==> src/rtl/mlp_sequencer_pkg.sv <==
// Shared definitions for the MLP layer sequencer.
// Holds the 4-bit sequencer state encoding used by the RTL and by benches
// that observe or drive the sequencer.
package mlp_pkg;

    typedef enum logic [3:0] {
        ST_IDLE         = 4'd0,
        ST_LOAD_WEIGHT  = 4'd1,
        ST_LOAD_ACT     = 4'd2,
        ST_COMPUTE      = 4'd3,
        ST_DRAIN        = 4'd4,
        ST_TRANSFER     = 4'd5,
        ST_NEXT_LAYER   = 4'd6,
        ST_WAIT_WEIGHTS = 4'd7,
        ST_DONE         = 4'd8
    } state_t;

endpackage

==> src/rtl/mlp_sequencer.sv <==
// MLP layer sequencer for an N x N systolic array.
// Steps a multi-layer run through weight load, activation load (first layer
// only), compute, drain, activation transfer and weight wait, ping-ponging
// the activation buffers between layers.
//
// Ports
//   clk, reset          clock, asynchronous active-high reset
//   start               run request (IDLE only)
//   cfg_num_layers      layer count, latched on an accepted start
//   abort               synchronous abort back to IDLE
//   act_ready           initial activations present in buffer A
//   weights_ready       next layer's weights present in the FIFO
//   state, cycle_cnt    current state and per-state cycle count
//   layer, buf_sel      current layer index and read buffer
//   wf_pop, capture     weight FIFO pop and one-hot column capture
//   ub_rd_en            activation buffer read enable
//   mmu_valid, acc_en   accumulator valid and accumulate/overwrite select
//   refill_en           refill write window for the other buffer
//   busy, done, err_cfg run status, completion pulse, rejected-start pulse
module mlp_sequencer
    import mlp_pkg::*;
#(
    parameter  int N          = 2,
    parameter  int MAX_LAYERS = 8,
    parameter  int XFER_CYC   = 4,
    localparam int CW         = $clog2(2*N+3),
    localparam int LW         = $clog2(MAX_LAYERS+1)
) (
    input  logic          clk,
    input  logic          reset,
    input  logic          start,
    input  logic [LW-1:0] cfg_num_layers,
    input  logic          abort,
    input  logic          act_ready,
    input  logic          weights_ready,
    output state_t        state,
    output logic [CW-1:0] cycle_cnt,
    output logic [LW-1:0] layer,
    output logic          buf_sel,
    output logic          wf_pop,
    output logic [N-1:0]  capture,
    output logic          ub_rd_en,
    output logic          mmu_valid,
    output logic          acc_en,
    output logic          refill_en,
    output logic          busy,
    output logic          done,
    output logic          err_cfg
);

    // The internal counter must also reach XFER_CYC-1, which can exceed the
    // CW-bit visible counter for small N; the visible value saturates.
    localparam int XW = $clog2(XFER_CYC+1);
    localparam int IW = (XW > CW) ? XW : CW;

    localparam logic [IW-1:0] CNT_SAT    = IW'((1 << CW) - 1);
    localparam logic [IW-1:0] LDW_LAST   = IW'(N);
    localparam logic [IW-1:0] COMP_LAST  = IW'(N);
    localparam logic [IW-1:0] DRAIN_LAST = IW'(2*N+2);
    localparam logic [IW-1:0] XFER_LAST  = IW'(XFER_CYC-1);

    state_t          state_q, state_d;
    logic [IW-1:0]   cnt_q, cnt_d;
    logic [LW-1:0]   layer_q, layer_d;
    logic [LW-1:0]   nl_q, nl_d;
    logic            buf_q, buf_d;
    logic            err_q, err_d;

    logic            cfg_ok;
    logic            more_layers;

    assign cfg_ok      = (cfg_num_layers != '0) && (cfg_num_layers <= LW'(MAX_LAYERS));
    assign more_layers = ((LW+1)'(layer_q) + (LW+1)'(1)) < (LW+1)'(nl_q);

    // State register
    always_ff @(posedge clk or posedge reset) begin
        if (reset) begin
            state_q <= ST_IDLE;
        end else begin
            state_q <= state_d;
        end
    end

    // Next-state logic; abort overrides every other transition
    always_comb begin
        state_d = state_q;
        case (state_q)
            ST_IDLE:         if (start && cfg_ok) state_d = ST_LOAD_WEIGHT;
            ST_LOAD_WEIGHT:  if (cnt_q == LDW_LAST)
                                 state_d = (layer_q == '0) ? ST_LOAD_ACT : ST_COMPUTE;
            ST_LOAD_ACT:     if (act_ready) state_d = ST_COMPUTE;
            ST_COMPUTE:      if (cnt_q == COMP_LAST) state_d = ST_DRAIN;
            ST_DRAIN:        if (cnt_q == DRAIN_LAST)
                                 state_d = more_layers ? ST_TRANSFER : ST_DONE;
            ST_TRANSFER:     if (cnt_q == XFER_LAST) state_d = ST_NEXT_LAYER;
            ST_NEXT_LAYER:   state_d = ST_WAIT_WEIGHTS;
            ST_WAIT_WEIGHTS: if (weights_ready) state_d = ST_LOAD_WEIGHT;
            ST_DONE:         state_d = ST_IDLE;
            default:         state_d = ST_IDLE;
        endcase
        if (abort && (state_q != ST_IDLE)) state_d = ST_IDLE;
    end

    // Counter, layer bookkeeping and config-error next state
    always_comb begin
        cnt_d   = cnt_q;
        layer_d = layer_q;
        nl_d    = nl_q;
        buf_d   = buf_q;
        err_d   = 1'b0;

        if ((state_d != state_q) || (state_q == ST_IDLE)) begin
            cnt_d = '0;
        end else if (!(((state_q == ST_LOAD_ACT) || (state_q == ST_WAIT_WEIGHTS))
                       && (cnt_q == CNT_SAT))) begin
            cnt_d = cnt_q + IW'(1);
        end

        if ((state_q == ST_IDLE) && start) begin
            if (cfg_ok) begin
                layer_d = '0;
                buf_d   = 1'b0;
                nl_d    = cfg_num_layers;
            end else begin
                err_d   = 1'b1;
            end
        end

        // The filled buffer becomes the read buffer for the next layer
        if ((state_q == ST_NEXT_LAYER) && !abort) begin
            layer_d = layer_q + LW'(1);
            buf_d   = ~buf_q;
        end
    end

    always_ff @(posedge clk or posedge reset) begin
        if (reset) begin
            cnt_q   <= '0;
            layer_q <= '0;
            nl_q    <= '0;
            buf_q   <= 1'b0;
            err_q   <= 1'b0;
        end else begin
            cnt_q   <= cnt_d;
            layer_q <= layer_d;
            nl_q    <= nl_d;
            buf_q   <= buf_d;
            err_q   <= err_d;
        end
    end

    // Output decode from registered state and counter only
    always_comb begin
        state     = state_q;
        layer     = layer_q;
        buf_sel   = buf_q;
        err_cfg   = err_q;
        cycle_cnt = (cnt_q > CNT_SAT) ? {CW{1'b1}} : cnt_q[CW-1:0];
        wf_pop    = (state_q == ST_LOAD_WEIGHT);
        ub_rd_en  = (state_q == ST_COMPUTE);
        mmu_valid = ((state_q == ST_COMPUTE) && (cnt_q >= COMP_LAST)) || (state_q == ST_DRAIN);
        acc_en    = (state_q == ST_DRAIN);
        refill_en = (state_q == ST_DRAIN) || (state_q == ST_TRANSFER);
        busy      = (state_q != ST_IDLE);
        done      = (state_q == ST_DONE);
        capture   = '0;
        // Column k latches its weights one cycle after its row reaches it
        for (int k = 0; k < N; k++) begin
            capture[k] = (state_q == ST_LOAD_WEIGHT) && (cnt_q == IW'(k+1));
        end
    end

endmodule

==> config.mk <==
export PLATFORM = asap7
export DESIGN_NAME = mlp_sequencer
export DESIGN_NICKNAME = d
export VERILOG_FILES = /design/src/rtl/mlp_sequencer_pkg.sv /design/src/rtl/mlp_sequencer.sv
export SDC_FILE = /design/constraint.sdc
export NUM_CORES = 1
export LEC_CHECK = 0
export BUFFER_PORTS_ARGS = -buffer_cell BUFx4_ASAP7_75t_R
export CAP_MARGIN = 20
export CORE_MARGIN = 1.5
export CORE_UTILIZATION = 40
export CORNER = TC
export CTS_CLUSTER_DIAMETER = 15
export CTS_CLUSTER_SIZE = 24
export DETAILED_ROUTE_END_ITERATION = 10
export PLACE_DENSITY = 0.61
export SYNTH_ARGS = -nofsm -noshare
export SYNTH_HDL_FRONTEND = slang
export SYNTH_SLANG_ARGS = --single-unit
==> constraint.sdc <==
# times in ps, capacitances in fF
create_clock -name clk -period 420 [get_ports clk]
set_input_delay 84 -clock clk [delete_from_list [all_inputs] [get_ports clk]]
set_output_delay 84 -clock clk [all_outputs]
set_load 0.5 [all_outputs]
==> asap7_excerpts/config.mk <==
# Some lines of asap7/config.mk
# The design's config.mk overrides what is set with ?=.
export DONT_USE_CELLS          = *x1p*_ASAP7* *xp*_ASAP7*
export DONT_USE_CELLS          += SDF* ICG*
export IO_PLACER_H             ?= M4
export IO_PLACER_V             ?= M5
export PLACE_DENSITY ?= 0.60
export MIN_ROUTING_LAYER       ?= M2
export MIN_CLK_ROUTING_LAYER   ?= M4
export MAX_ROUTING_LAYER       ?= M7
==> asap7_excerpts/tech.lef <==
# Some lines of asap7/lef/asap7_tech_1x_201209.lef
LAYER M2
  TYPE ROUTING ;
  DIRECTION HORIZONTAL ;
  WIDTH 0.018 ;
  PITCH 0.045 0.036 ;
END M2
LAYER M3
  TYPE ROUTING ;
  DIRECTION VERTICAL ;
  PITCH 0.036 ;
  WIDTH 0.018 ;
END M3
LAYER M4
  TYPE ROUTING ;
  DIRECTION HORIZONTAL ;
  PITCH 0.048 ;
  WIDTH 0.024 ;
END M4
LAYER M5
  TYPE ROUTING ;
  DIRECTION VERTICAL ;
  PITCH 0.048 ;
  WIDTH 0.024 ;
END M5
LAYER M6
  TYPE ROUTING ;
  DIRECTION HORIZONTAL ;
  PITCH 0.064 ;
  WIDTH 0.032 ;
END M6
LAYER M7
  TYPE ROUTING ;
  DIRECTION VERTICAL ;
  PITCH 0.064 ;
  WIDTH 0.032 ;
  TYPE ROUTING ;
  DIRECTION VERTICAL ;
END M7
# Some lines of asap7/lef/asap7sc7p5t_28_R_1x_220121a.lef
SITE asap7sc7p5t
  CLASS CORE ;
  SIZE 0.054 BY 0.270 ;
END asap7sc7p5t
==> asap7_excerpts/setRC.tcl <==
# Some lines of asap7/setRC.tcl
# kohm/um and fF/um, for estimates until the routed wires are extracted.
set_layer_rc -layer M2 -resistance 4.62311E-02 -capacitance 1.84542E-01
set_layer_rc -layer M3 -resistance 3.63251E-02 -capacitance 1.53955E-01
set_layer_rc -layer M4 -resistance 2.03083E-02 -capacitance 1.89434E-01
set_layer_rc -layer M5 -resistance 1.93005E-02 -capacitance 1.71593E-01
set_layer_rc -layer M6 -resistance 1.18619E-02 -capacitance 1.76146E-01
set_layer_rc -layer M7 -resistance 1.25311E-02 -capacitance 1.47030E-01
set_wire_rc -signal -resistance 3.23151E-02 -capacitance 1.73323E-01
set_wire_rc -clock -resistance 5.13971E-02 -capacitance 1.44549E-01
==> asap7_excerpts/cells.lib <==
/* Parts of the Liberty data used for synthesis and timing (excerpt, values as in the source).
   Cells: for some kinds of gate, the type with the most total area after synthesis (run 1). It also
   covers part of the worst setup path after layout (run 1). Some of that path's arcs have their
   delay table, with only the index points near the path's slews and loads. Units and nominal
   conditions, the same in each file, are given once. Everything else is left out. */
/* asap7/lib/NLDM/asap7sc7p5t_AO_RVT_TT_nldm_211120.lib.gz */
library (asap7sc7p5t_AO_RVT_TT_nldm_211120) {
  delay_model : table_lookup;
  capacitive_load_unit (1,ff);
  leakage_power_unit : "1pW";
  time_unit : "1ps";
  voltage_unit : "1V";
  nom_temperature : 25;
  nom_voltage : 0.7;
  operating_conditions (PVT_0P7V_25C) {
    process : 1;
    temperature : 25;
    voltage : 0.7;
  }
  cell (AO21x1_ASAP7_75t_R) {
    area : 0.08748;
    leakage_power () {
      value : 121.333;
    }
    pin (Y) {
      direction : output;
      function : "(A1 * A2) + (B)";
    }
    pin (A1) {
      direction : input;
      capacitance : 0.556025;
    }
    pin (A2) {
      direction : input;
      capacitance : 0.57002;
    }
    pin (B) {
      direction : input;
      capacitance : 0.570737;
    }
  }
}
/* asap7/lib/NLDM/asap7sc7p5t_INVBUF_RVT_TT_nldm_220122.lib.gz */
library (asap7sc7p5t_INVBUF_RVT_TT_nldm_211120) {
  lu_table_template (delay_template_7x7_x1) {
    variable_1 : input_net_transition;
    variable_2 : total_output_net_capacitance;
  }
  cell (BUFx4_ASAP7_75t_R) {
    area : 0.10206;
    pin (Y) {
      direction : output;
      function : "A";
      timing () {
        related_pin : "A";
        timing_sense : positive_unate;
        timing_type : combinational;
        cell_rise (delay_template_7x7_x1) {
          index_1 ("10, 20");
          index_2 ("2.88, 5.76");
          values ( \
            "25.4088, 29.4016", \
            "28.9771, 32.7854" \
          );
        }
      }
    }
    pin (A) {
      direction : input;
      capacitance : 0.538751;
    }
  }
}
/* asap7/lib/NLDM/asap7sc7p5t_OA_RVT_TT_nldm_211120.lib.gz */
library (asap7sc7p5t_OA_RVT_TT_nldm_211120) {
  cell (OA21x2_ASAP7_75t_R) {
    area : 0.10206;
    leakage_power () {
      value : 177.822;
    }
    pin (Y) {
      direction : output;
      function : "(A1 * B) + (A2 * B)";
    }
    pin (A1) {
      direction : input;
      capacitance : 0.554684;
    }
    pin (A2) {
      direction : input;
      capacitance : 0.584891;
    }
    pin (B) {
      direction : input;
      capacitance : 0.572654;
    }
  }
}
/* asap7/lib/NLDM/asap7sc7p5t_SEQ_RVT_TT_nldm_220123.lib */
library (asap7sc7p5t_SEQ_RVT_TT_nldm_220123) {
  lu_table_template (delay_template_7x7) {
    variable_1 : input_net_transition;
    variable_2 : total_output_net_capacitance;
  }
  cell (DFFASRHQNx1_ASAP7_75t_R) {
    area : 0.37908;
    leakage_power () {
      value : 288.555;
    }
    pin (QN) {
      direction : output;
      function : "IQN";
      timing () {
        related_pin : "CLK";
        timing_sense : non_unate;
        timing_type : rising_edge;
        cell_rise (delay_template_7x7) {
          index_1 ("10, 20, 40");
          index_2 ("5.76, 11.52, 23.04, 46.08");
          values ( \
            "80.8384, 105.117, 151.12, 242.151", \
            "84.197, 108.496, 154.343, 245.679", \
            "89.7751, 114.05, 160.054, 251.087" \
          );
        }
      }
    }
    pin (CLK) {
      direction : input;
      capacitance : 0.462899;
    }
    pin (D) {
      direction : input;
      capacitance : 0.561679;
    }
    pin (RESETN) {
      direction : input;
      capacitance : 0.73979;
    }
    pin (SETN) {
      direction : input;
      capacitance : 1.07945;
    }
    ff (IQN,IQNN) {
      clear : "!SETN";
      clocked_on : "CLK";
      next_state : "!D";
      preset : "!RESETN";
    }
  }
}
/* asap7/lib/NLDM/asap7sc7p5t_SIMPLE_RVT_TT_nldm_211120.lib.gz */
library (asap7sc7p5t_SIMPLE_RVT_TT_nldm_211120) {
  lu_table_template (delay_template_7x7_x1) {
    variable_1 : input_net_transition;
    variable_2 : total_output_net_capacitance;
  }
  cell (AND2x4_ASAP7_75t_R) {
    area : 0.1458;
    pin (Y) {
      direction : output;
      function : "(A * B)";
      timing () {
        related_pin : "A";
        timing_sense : positive_unate;
        timing_type : combinational;
        cell_rise (delay_template_7x7_x1) {
          index_1 ("80, 160");
          index_2 ("2.88, 5.76, 11.52");
          values ( \
            "31.665, 35.4162, 41.8738", \
            "38.6182, 42.5711, 49.1244" \
          );
        }
      }
    }
    pin (A) {
      direction : input;
      capacitance : 1.02282;
    }
    pin (B) {
      direction : input;
      capacitance : 0.986417;
    }
  }
  cell (AND3x1_ASAP7_75t_R) {
    area : 0.08748;
    leakage_power () {
      value : 100.76;
    }
    pin (Y) {
      direction : output;
      function : "(A * B * C)";
    }
    pin (A) {
      direction : input;
      capacitance : 0.589755;
    }
    pin (B) {
      direction : input;
      capacitance : 0.553015;
    }
    pin (C) {
      direction : input;
      capacitance : 0.55229;
    }
  }
  cell (AND3x2_ASAP7_75t_R) {
    area : 0.10206;
    pin (Y) {
      direction : output;
      function : "(A * B * C)";
      timing () {
        related_pin : "C";
        timing_sense : positive_unate;
        timing_type : combinational;
        cell_rise (delay_template_7x7_x1) {
          index_1 ("5, 10, 20");
          index_2 ("2.88, 5.76, 11.52");
          values ( \
            "32.6831, 39.7317, 52.047", \
            "33.7003, 40.7189, 53.0477", \
            "35.4503, 42.4822, 54.8021" \
          );
        }
      }
    }
    pin (A) {
      direction : input;
      capacitance : 0.590458;
    }
    pin (B) {
      direction : input;
      capacitance : 0.550805;
    }
    pin (C) {
      direction : input;
      capacitance : 0.584114;
    }
  }
  cell (AND4x2_ASAP7_75t_R) {
    area : 0.11664;
    pin (Y) {
      direction : output;
      function : "(A * B * C * D)";
      timing () {
        related_pin : "D";
        timing_sense : positive_unate;
        timing_type : combinational;
        cell_rise (delay_template_7x7_x1) {
          index_1 ("20, 40");
          index_2 ("1.44, 2.88");
          values ( \
            "38.3768, 43.1163", \
            "41.1233, 45.8647" \
          );
        }
      }
    }
    pin (A) {
      direction : input;
      capacitance : 0.594102;
    }
    pin (B) {
      direction : input;
      capacitance : 0.551155;
    }
    pin (C) {
      direction : input;
      capacitance : 0.548683;
    }
    pin (D) {
      direction : input;
      capacitance : 0.565816;
    }
  }
}
* Word level (Yosys, flattened, before mapping)
Cells that the tools add are included.
W data, S select, Z words.
** Word-level totals
- Flip-flop bits (word level) :: 17
- Output and inout port bits :: 22
- Logic and storage cells :: 71
** Operators by class
- Add/sub/neg operators :: 3
- $lt $le $gt $ge :: 3
- Eq/ne operators :: 15
- Multiplexer cells :: 21
- Bitwise gates (word level) :: 1
- Reductions and logical operators :: 22
** Operators by type and width (count)
- $mux W4 :: 12
- $pmux W4 S8 :: 1
- $eq A4 B3 Y1 const B :: 4
- $logic_and A1 B1 Y1 :: 9
- $eq A4 B2 Y1 const B :: 2
- $logic_not A4 Y1 :: 2
- $reduce_bool A4 Y1 :: 2
- $eq A3 B2 Y1 const B :: 2
- $eq A3 B3 Y1 const B :: 2
- $mux W1 :: 6
- $mux W3 :: 2
- $add A4 B1 Y5 const B :: 1
- $lt A5 B4 Y1 :: 1
- $add A4 B1 Y4 const B :: 1
- $eq A4 B1 Y1 const B :: 1
- $eq A4 B4 Y1 const B :: 1
- $le A4 B4 Y1 const B :: 1
- $logic_or A1 B1 Y1 :: 4
- $ne A4 B4 Y1 :: 1
- $reduce_and A2 Y1 :: 2
- $reduce_bool A2 Y1 :: 2
- $add A3 B1 Y3 const B :: 1
- $eq A3 B1 Y1 const B :: 1
- $ge A3 B2 Y1 const B :: 1
- 3 further kinds :: 3

* Depth between registers and ports, before layout
Gate-level depths: netlist (run 1).
- Depth in word-level cells :: 9
- Depth in mapped cells :: 9

* Worst setup path after synthesis (run 1)
No wires, ideal clock.
- Kind :: input -> register
- From :: input cfg_num_layers[2]
- To :: register cnt_q[1] (netlist: cycle_cnt[1])
- Library setup time :: 21.7 ps
- Arrival :: 296.9 ps
- Data required time :: 398.3 ps
- Slack :: 101.4 ps
- Cell stages on the path :: 7
- Buffers on the path :: 0
- Cells stage by stage :: OR3x1 XOR2x2 AND2x2 OR4x1 AOI22x1 AND3x4 AND4x2
** Between the ends
- Word-level cells in the longest chain between the ends :: 9
- Elaborated cells between the ends (all ways) :: 11
- Classes of those cells :: order compare (1); eq/ne (2); mux (4); reduce/logical (4)
** Ends and longest elaborated chain
- start: declaration :: line mlp_sequencer.sv:32 : input logic [LW-1:0] cfg_num_layers,
- $le A4 B4 Y1 / $reduce_bool A4 Y1 (equally long branches) :: line mlp_sequencer.sv:72 : assign cfg_ok = (cfg_num_layers != '0) && (cfg_num_layers <= LW'(MAX_LAYERS));
- $logic_and A1 B1 Y1 * :: line mlp_sequencer.sv:72
- $logic_and A1 B1 Y1 * :: line mlp_sequencer.sv:88 : ST_IDLE: if (start && cfg_ok) state_d = ST_LOAD_WEIGHT;
- $mux W4 * :: line mlp_sequencer.sv:88
- $pmux W4 S8 * :: line mlp_sequencer.sv:87 : case (state_q)
- $mux W4 * :: line mlp_sequencer.sv:101 : if (abort && (state_q != ST_IDLE)) state_d = ST_IDLE;
- $ne A4 B4 Y1 * :: line mlp_sequencer.sv:112 : if ((state_d != state_q) || (state_q == ST_IDLE)) begin
- $logic_or A1 B1 Y1 * :: line mlp_sequencer.sv:112
- $ne A2 B2 Y1 (no source line) / $mux W3 (equally long branches)
- end signal: assignment :: line mlp_sequencer.sv:144 : cnt_q <= cnt_d;
- end: declaration :: line mlp_sequencer.sv:63 : logic [IW-1:0] cnt_q, cnt_d;
Every way passes the cells marked *; elsewhere a longest branch is shown, timed or not.
A chain may end at the register's enable or synchronous reset.

* Final worst setup path (run 1)
- From :: register state_q[1] (netlist: state[1])
- To :: output capture[0]
** Between the ends
- Word-level cells in the longest chain between the ends :: 2
** Ends and longest elaborated chain
- start: declaration :: line mlp_sequencer.sv:62 : state_t state_q, state_d;
- start signal: assignment :: line mlp_sequencer.sv:80 : state_q <= state_d;
- $eq A4 B1 Y1 :: line mlp_sequencer.sv:169 : capture[k] = (state_q == ST_LOAD_WEIGHT) && (cnt_q == IW'(k+1));
- $logic_and A1 B1 Y1 :: line mlp_sequencer.sv:169
- end: declaration :: line mlp_sequencer.sv:41 : output logic [N-1:0] capture,
Every way passes these cells.

* The excerpt's cells in the synthesized netlist (run 1)
** Cells by type
- DFFASRHQNx1 :: count 17, total area 6.444 µm²
- AO21x1 :: count 15, total area 1.312 µm²
- OA21x2 :: count 9, total area 0.919 µm²
- AND3x1 :: count 10, total area 0.875 µm²
- AND4x2 :: count 5, total area 0.583 µm²
- AND2x4 :: count 1, total area 0.146 µm²
- AND3x2 :: count 1, total area 0.102 µm²
- other types (31) :: count 104, total area 10.323 µm²
- all cells :: count 162, total area 20.704 µm²

* Slew, load and delay along the final worst setup path (run 1)
Loads are pin plus wire capacitance. Wire resistance can move a delay away from a plain table lookup.
** Start of the path
- Kind :: register -> output
- Clock arrival at the launching flip-flop :: 43.8 ps
** Arc by arc
- DFFASRHQNx1 :: timing arc CLK -> QN, edges rise -> rise, input wire delay 0.0 ps, input transition 28.6 ps, fanout 9, load 11.55 fF, cell delay 109.6 ps, output arrival 153.3 ps
- AND2x4 :: timing arc A -> Y, edges rise -> rise, input wire delay 2.6 ps, input transition 116.7 ps, fanout 4, load 2.83 fF, cell delay 34.7 ps, output arrival 190.6 ps
- AND3x2 :: timing arc C -> Y, edges rise -> rise, input wire delay 0.1 ps, input transition 13.7 ps, fanout 5, load 3.94 fF, cell delay 36.8 ps, output arrival 227.6 ps
- AND4x2 :: timing arc D -> Y, edges rise -> rise, input wire delay 0.3 ps, input transition 27.5 ps, fanout 1, load 0.60 fF, cell delay 36.6 ps, output arrival 264.5 ps
- BUFx4 :: timing arc A -> Y, edges rise -> rise, input wire delay 0.0 ps, input transition 14.0 ps, fanout 1, load 0.72 fF, cell delay 23.9 ps, output arrival 288.5 ps
** At the end point
- Arrival :: 288.5 ps
- Data required time :: 336.0 ps
- Slack :: 47.5 ps

==> impl_metrics.env, run 1 <==
export IMPL_worst_slack_ps=47.5
export IMPL_critPathLaunchType="flip-flop"
export IMPL_crit_required_ps=336
export IMPL_cp_num_buf_inv=1
export IMPL_floorplan_initialDensity_pct=41.1
export IMPL_cpPeakStageDelay_ps=110
export IMPL_drtIter0Drc=39
export IMPL_clock_latency_ps=44
export IMPL_pre_cts_slack_ps=67.2
export IMPL_drc=0
export IMPL_hpwl_um=365
export IMPL_ir_drop_v=0.00171
export IMPL_fp_dieArea_sq_um=104
export IMPL_grt_pass1_vias=1453
export IMPL_relSlewSlack_pct=53.9
export IMPL_max_freq_ghz=2.68
export IMPL_crit_chain="AND2x4 -> AND3x2 -> AND4x2 -> BUFx4"
export IMPL_netlist_instances=162
export IMPL_tightest_slew_ps=148
export IMPL_slew_viol_final=0
export IMPL_htreeDepth=1
export IMPL_drt_wirelength_per_cell_um=1.77
export IMPL_nFillCells=297
export IMPL_total_leakage_power_nw=22.3
export IMPL_cts_setup_buffers=0
export IMPL_root_buffer="BUFx2"
export IMPL_ctsLongestPathBuffers=2
export IMPL_synth_compound_area_share_pct=23.7
export IMPL_cts_made_buffers=3
export IMPL_syn_area_sq_um=20.7
export IMPL_dieHeight_um=10.2
export IMPL_finalSetupViolCount=0
export IMPL_synthSimpleGateAreaFrac_pct=31.2
export IMPL_finalCritPeriodShare_pct=88.7
export IMPL_tns_ps=0
export IMPL_status="finished, final reports clean"
export IMPL_ys_ff_latch=17
export IMPL_p_per_area_nw_per_um2=7760
export IMPL_synthArstFlopShare_pct=100
export IMPL_chipWidth_um=10.2
export IMPL_nets=214
export IMPL_avgSynthCellArea_sq_um=0.128
export IMPL_numPortBuffers=31
export IMPL_rows=26
export IMPL_criticalPathCategory="reg -> out"
export IMPL_holdCritPathClass="in -> reg"
export IMPL_wl_um=452
export IMPL_synth_top_flop_cell="DFFASRHQNx1"
export IMPL_syn2layout_area_growth_pct=20.9
export IMPL_ys_types=38
export IMPL_rsz0062_at_grt="false"
export IMPL_ys_seq_area_share_pct=31.1
export IMPL_grt_use_total_pct=5.26
export IMPL_synth_comb_area_leader="simple AND/OR/NAND/NOR gates"
export IMPL_fp_coreArea_sq_um=50.4
export IMPL_crit_path_end_kind="primary output"
export IMPL_overflow=0
export IMPL_post_route_util_pct=49.7
export IMPL_synthAdderAreaFrac_pct=0.634
export IMPL_crit_slowest_cell="DFFASRHQNx1"
export IMPL_antenna_cells=0
export IMPL_gp_congestion=0.530
export IMPL_clkSlewWorstSetupHoldPaths_ps=29
export IMPL_grt_max_degree=18
export IMPL_fin_crit_ps=373
export IMPL_skew_ps=3.37
export IMPL_arrival_ps=289
export IMPL_drtPass1Iterations=2
export IMPL_drive_gt1_share_pct=41.9
export IMPL_hold_buffers=0
export IMPL_crit_fanout=9
export IMPL_via_per_inst=6.59
export IMPL_io_pins=32
export IMPL_final_antenna_net_count=0
export IMPL_cts_tree="built"
export IMPL_clock_sinks=17
export IMPL_synth_xor_area_share_pct=0.775
export IMPL_maxCapViolCount=0
export IMPL_grt_pass1_wl_um=698
export IMPL_crit_family="flip-flops"
export IMPL_yosysWarnings=1
export IMPL_ctsResizeCount=0
export IMPL_hold_violations=0
export IMPL_vias=1680
-- registers in the layout, indices dropped and copies added, names as in the netlist --
register / flops
err_cfg: 1
nl_q: 4
buf_sel: 1
cycle_cnt: 3
layer: 4
state: 4
-- Yosys cell counts, types with 3 or more instances --
master / count / share of area [%]
NOR2x1: 9 / 3.8
AO21x1: 15 / 6.3
AND4x1: 3 / 1.5
NAND2x1: 9 / 3.8
INVx2: 4 / 1.1
OA211x2: 7 / 3.9
BUFx4f: 3 / 1.7
AND2x2: 9 / 3.8
AOI21x1: 3 / 1.7
AND4x2: 5 / 2.8
OA21x2: 9 / 4.4
INVx1: 14 / 3.0
BUFx6f: 4 / 2.8
DFFASRHQNx1: 17 / 31
AND3x1: 10 / 4.2
OR2x2: 4 / 1.7
OR3x1: 8 / 3.4
-- final timing paths --
kind / end / from / depth (start not counted) / slack, ps
worst max-delay path: capture[0] / state[1] / 4 / 47
max in group asynchronous: nl_q[0] / reset / 2 / 313
worst max register to register: cycle_cnt[1] / state[1] / 7 / 73
worst min register to register: buf_sel / buf_sel / 1 / 68
min in group asynchronous: cycle_cnt[0] / reset / 2 / 78
worst min-delay path: nl_q[3] / cfg_num_layers[3] / 2 / 65
-- routing by layer --
| layer | track usage [%] | wire length (um) | up-vias |
|---|---|---|---|
| M1 | - | - | 630 |
| M2 | 12.1 | 172 | 932 |
| M3 | 10.3 | 226 | 93 |
| M4 | 2.28 | 38 | 25 |
| M5 | 0.789 | 14 | 0 |
| M6 | 0 | 0 | 0 |
| M7 | 0 | 0 | - |
-- area by class of cell --
| type | instances | area, sq um | share of cell area [%] |
|---|---|---|---|
| multi-input combinational | 112 | 11.6 | 46.5 |
| sequential | 17 | 6.44 | 25.7 |
| timing repair buffer | 31 | 3.16 | 12.6 |
| tap | 52 | 1.52 | 6.06 |
| inverter | 22 | 1.22 | 4.89 |
| tie | 17 | 0.744 | 2.97 |
| clock buffer | 4 | 0.292 | 1.16 |
-- cell families (layout without fill, tap and decap cells) --
family / after synthesis / in the layout
other: 1 / 17
XOR/XNOR: 1 / 1
AND/OR/NAND/NOR: 66 / 66
flip-flops: 17 / 17
buffers and inverters: 32 / 57
AO/OA/AOI/OAI: 44 / 44
adder cells (fa/ha/maj): 1 / 1
-- worst register-to-register path, stage delays in order (launching register included) --
cell	delay (ps)
DFFASRHQNx1	108
AND2x4	46
AND3x2	25
OA21x2	21
OR4x1	46
AOI22x1	19
AND3x4	32
AND4x2	33
-- stage by stage --
step / instance area, sq um / hold slack [ps] / cells / power, mW
after floorplan: 21.4 / 66.6 / 178 / 0.156
final: 25.0 / 65.4 / 255 / 0.194
after CTS: 25.0 / 64.8 / 255 / 0.195
after global placement: 24.7 / 68.3 / 251 / 0.170
after detailed placement: 24.7 / 68.7 / 251 / 0.171
after global routing: 25.0 / 64.2 / 255 / 0.202
-- cells in the final DEF (no fill, tap or decap), types with 5 or more instances in the layout --
cell type / n
AND2x2: 9
AND3x1: 10
AND4x2: 5
AO21x1: 15
BUFx4: 31
DFFASRHQNx1: 17
INVx1: 14
NAND2x1: 9
NOR2x1: 9
OA211x2: 7
OA21x2: 9
OR3x1: 8
TIEHIx1: 17
-- power breakdown --
group          internal [mW]  switching, mW  leakage, nW
sequential            0.0477         0.0197         2.64
clock                0.00972         0.0143        0.273
combinational         0.0588         0.0440         19.4
total                  0.116         0.0780         22.3
Power figures use the tool's default switching activity.
==> inputs of run 2 (changes only) <==
--- a/config.mk
+++ b/config.mk
@@ -8,12 +8,12 @@
 export BUFFER_PORTS_ARGS = -buffer_cell BUFx4_ASAP7_75t_R
 export CAP_MARGIN = 20
 export CORE_MARGIN = 1.5
-export CORE_UTILIZATION = 40
+export CORE_UTILIZATION = 36
 export CORNER = TC
 export CTS_CLUSTER_DIAMETER = 15
 export CTS_CLUSTER_SIZE = 24
 export DETAILED_ROUTE_END_ITERATION = 10
-export PLACE_DENSITY = 0.61
+export PLACE_DENSITY = 0.57
 export SYNTH_ARGS = -nofsm -noshare
 export SYNTH_HDL_FRONTEND = slang
 export SYNTH_SLANG_ARGS = --single-unit
==> impl_metrics.env, run 2 (synthesized netlist as in run 1, its figures left out) <==
export IMPL_final_cell_mix="BUFx4, DFFASRHQNx1, TIEHIx1"
export IMPL_cpPeakStageDelay_ps=110
export IMPL_routedLengthm2_um=174
export IMPL_holdCritPathClass="in -> reg"
export IMPL_slew_viol_final=0
export IMPL_cts_setup_buffers=0
export IMPL_final_antenna_net_count=0
export IMPL_ir_drop_v=0.00170
export IMPL_crit_path_end_kind="primary output"
export IMPL_crit_slowest_cell="DFFASRHQNx1"
export IMPL_tns_ps=0
export IMPL_hpwl_um=366
export IMPL_relSlewSlack_pct=54.8
export IMPL_antenna_cells=0
export IMPL_final_common_cell="BUFx4"
export IMPL_finalSetupViolCount=0
export IMPL_seq_power_share_pct=32.9
export IMPL_chipWidth_um=10.6
export IMPL_nets=214
export IMPL_ctsResizeCount=0
export IMPL_via_per_inst=6.39
export IMPL_fp_coreArea_sq_um=55.1
export IMPL_total_leakage_power_nw=22.5
export IMPL_max_freq_ghz=2.66
export IMPL_root_buffer="BUFx2"
export IMPL_pwr_share_comb_pct=50.8
export IMPL_rows=27
export IMPL_grt_max_degree=18
export IMPL_wl_m4_um=31
export IMPL_regToRegSetupSlack_ps=69
export IMPL_drc=0
export IMPL_p_per_area_nw_per_um2=8020
export IMPL_wl_um=451
export IMPL_p_int_mw=0.124
export IMPL_nFillCells=305
export IMPL_crit_chain="NAND2x1 -> OR3x1 -> INVx1 -> AO21x1 -> BUFx4"
export IMPL_grt_pass1_vias=1502
export IMPL_floorplan_initialDensity_pct=37.6
export IMPL_cts_made_buffers=3
export IMPL_htreeDepth=1
export IMPL_drive_gt1_share_pct=41.9
export IMPL_syn2layout_area_growth_pct=21.8
export IMPL_fp_dieArea_sq_um=112
export IMPL_ctsLongestPathBuffers=2
export IMPL_drt_wirelength_per_cell_um=1.75
export IMPL_vias=1642
export IMPL_arrival_ps=292
export IMPL_grt_use_total_pct=5.02
export IMPL_power_switching_mw=0.0787
export IMPL_rsz0062_at_grt="false"
export IMPL_clock_latency_ps=46
export IMPL_drtIter0Drc=16
export IMPL_overflow=0
export IMPL_cts_tree="built"
export IMPL_numPortBuffers=31
export IMPL_whs_ps=62.1
export IMPL_status="finished, final reports clean"
export IMPL_tightest_slew_ps=145
export IMPL_crit_fanout=9
export IMPL_critPathLaunchType="flip-flop"
export IMPL_p_sw_share_pct=38.9
export IMPL_hold_violations=0
export IMPL_dieHeight_um=10.6
export IMPL_gp_congestion=0.523
export IMPL_clock_sinks=17
export IMPL_grt_pass1_wl_um=725
export IMPL_drtPass1Iterations=3
export IMPL_fin_crit_ps=376
export IMPL_wl_m3_um=230
export IMPL_crit_required_ps=336
export IMPL_finalCritPeriodShare_pct=89.4
export IMPL_hold_buffers=0
export IMPL_skew_ps=4.71
export IMPL_pwr_share_clk_pct=16.3
export IMPL_maxCapViolCount=0
export IMPL_io_pins=32
export IMPL_criticalPathCategory="reg -> out"
export IMPL_clkSlewWorstSetupHoldPaths_ps=32
## run 2: cell types whose count changed in the layout (fill, tap and decap cells not counted)
cell    before  now
BUFx2        4    3
BUFx10       0    1
## run 2: metrics by stage
step                      utilization, %  worst slack [ps]  power (mW)  cell area (sq um)  std cells
after floorplan                        -               101       0.156               21.4        178
after global placement              45.0              70.5       0.170               24.8        253
after detailed placement            45.0              66.6       0.171               24.8        253
after CTS                           45.8              44.1       0.203               25.2        257
after global routing                45.8              34.0       0.210               25.2        257
final                               45.8              44.5       0.202               25.2        257
## run 2: final timing paths
check | from | endpoint | depth (start not counted)
setup / recovery | state[1] | mmu_valid | 5
hold / removal | cfg_num_layers[3] | nl_q[3] | 2
setup reg to reg | state[1] | cycle_cnt[2] | 7
hold reg to reg | buf_sel | buf_sel | 1
max in group asynchronous | reset | layer[2] | 2
min in group asynchronous | reset | state[3] | 2
## run 2: cell type report
type	instances	area, sq um	area share, %
sequential	17	6.44	25.5
inverter	22	1.22	4.86
tap	54	1.57	6.24
timing repair buffer	31	3.16	12.5
tie	17	0.744	2.95
clock buffer	4	0.423	1.68
multi-input combinational	112	11.6	46.2
## run 2: worst max-delay path, delay by kind of cell, from the launching register on
kind / cells / cell delay [ps]
DFF: 1 / 110
and+or+nand+nor: 2 / 69
buffers and inverters: 2 / 42
AOI/OAI and AO/OA: 1 / 24
## run 2: power by group through the flow
stage / logic, mW / registers [mW] / clock network [mW]
after floorplan: 0.0969 / 0.0586 / 0
final: 0.103 / 0.0665 / 0.0330
after CTS: 0.103 / 0.0664 / 0.0335
after detailed placement: 0.103 / 0.0676 / 0
after global placement: 0.102 / 0.0677 / 0
after global routing: 0.108 / 0.0678 / 0.0348
## run 2: layer usage
layer | share of wire, % | track usage [%] | vias to the layer above
M1 | - | - | 630
M2 | 39 | 10.9 | 905
M3 | 51 | 10.3 | 80
M4 | 6.9 | 2.03 | 27
M5 | 3.1 | 1.05 | 0
M6 | 0 | 0 | 0
M7 | 0 | 0 | -
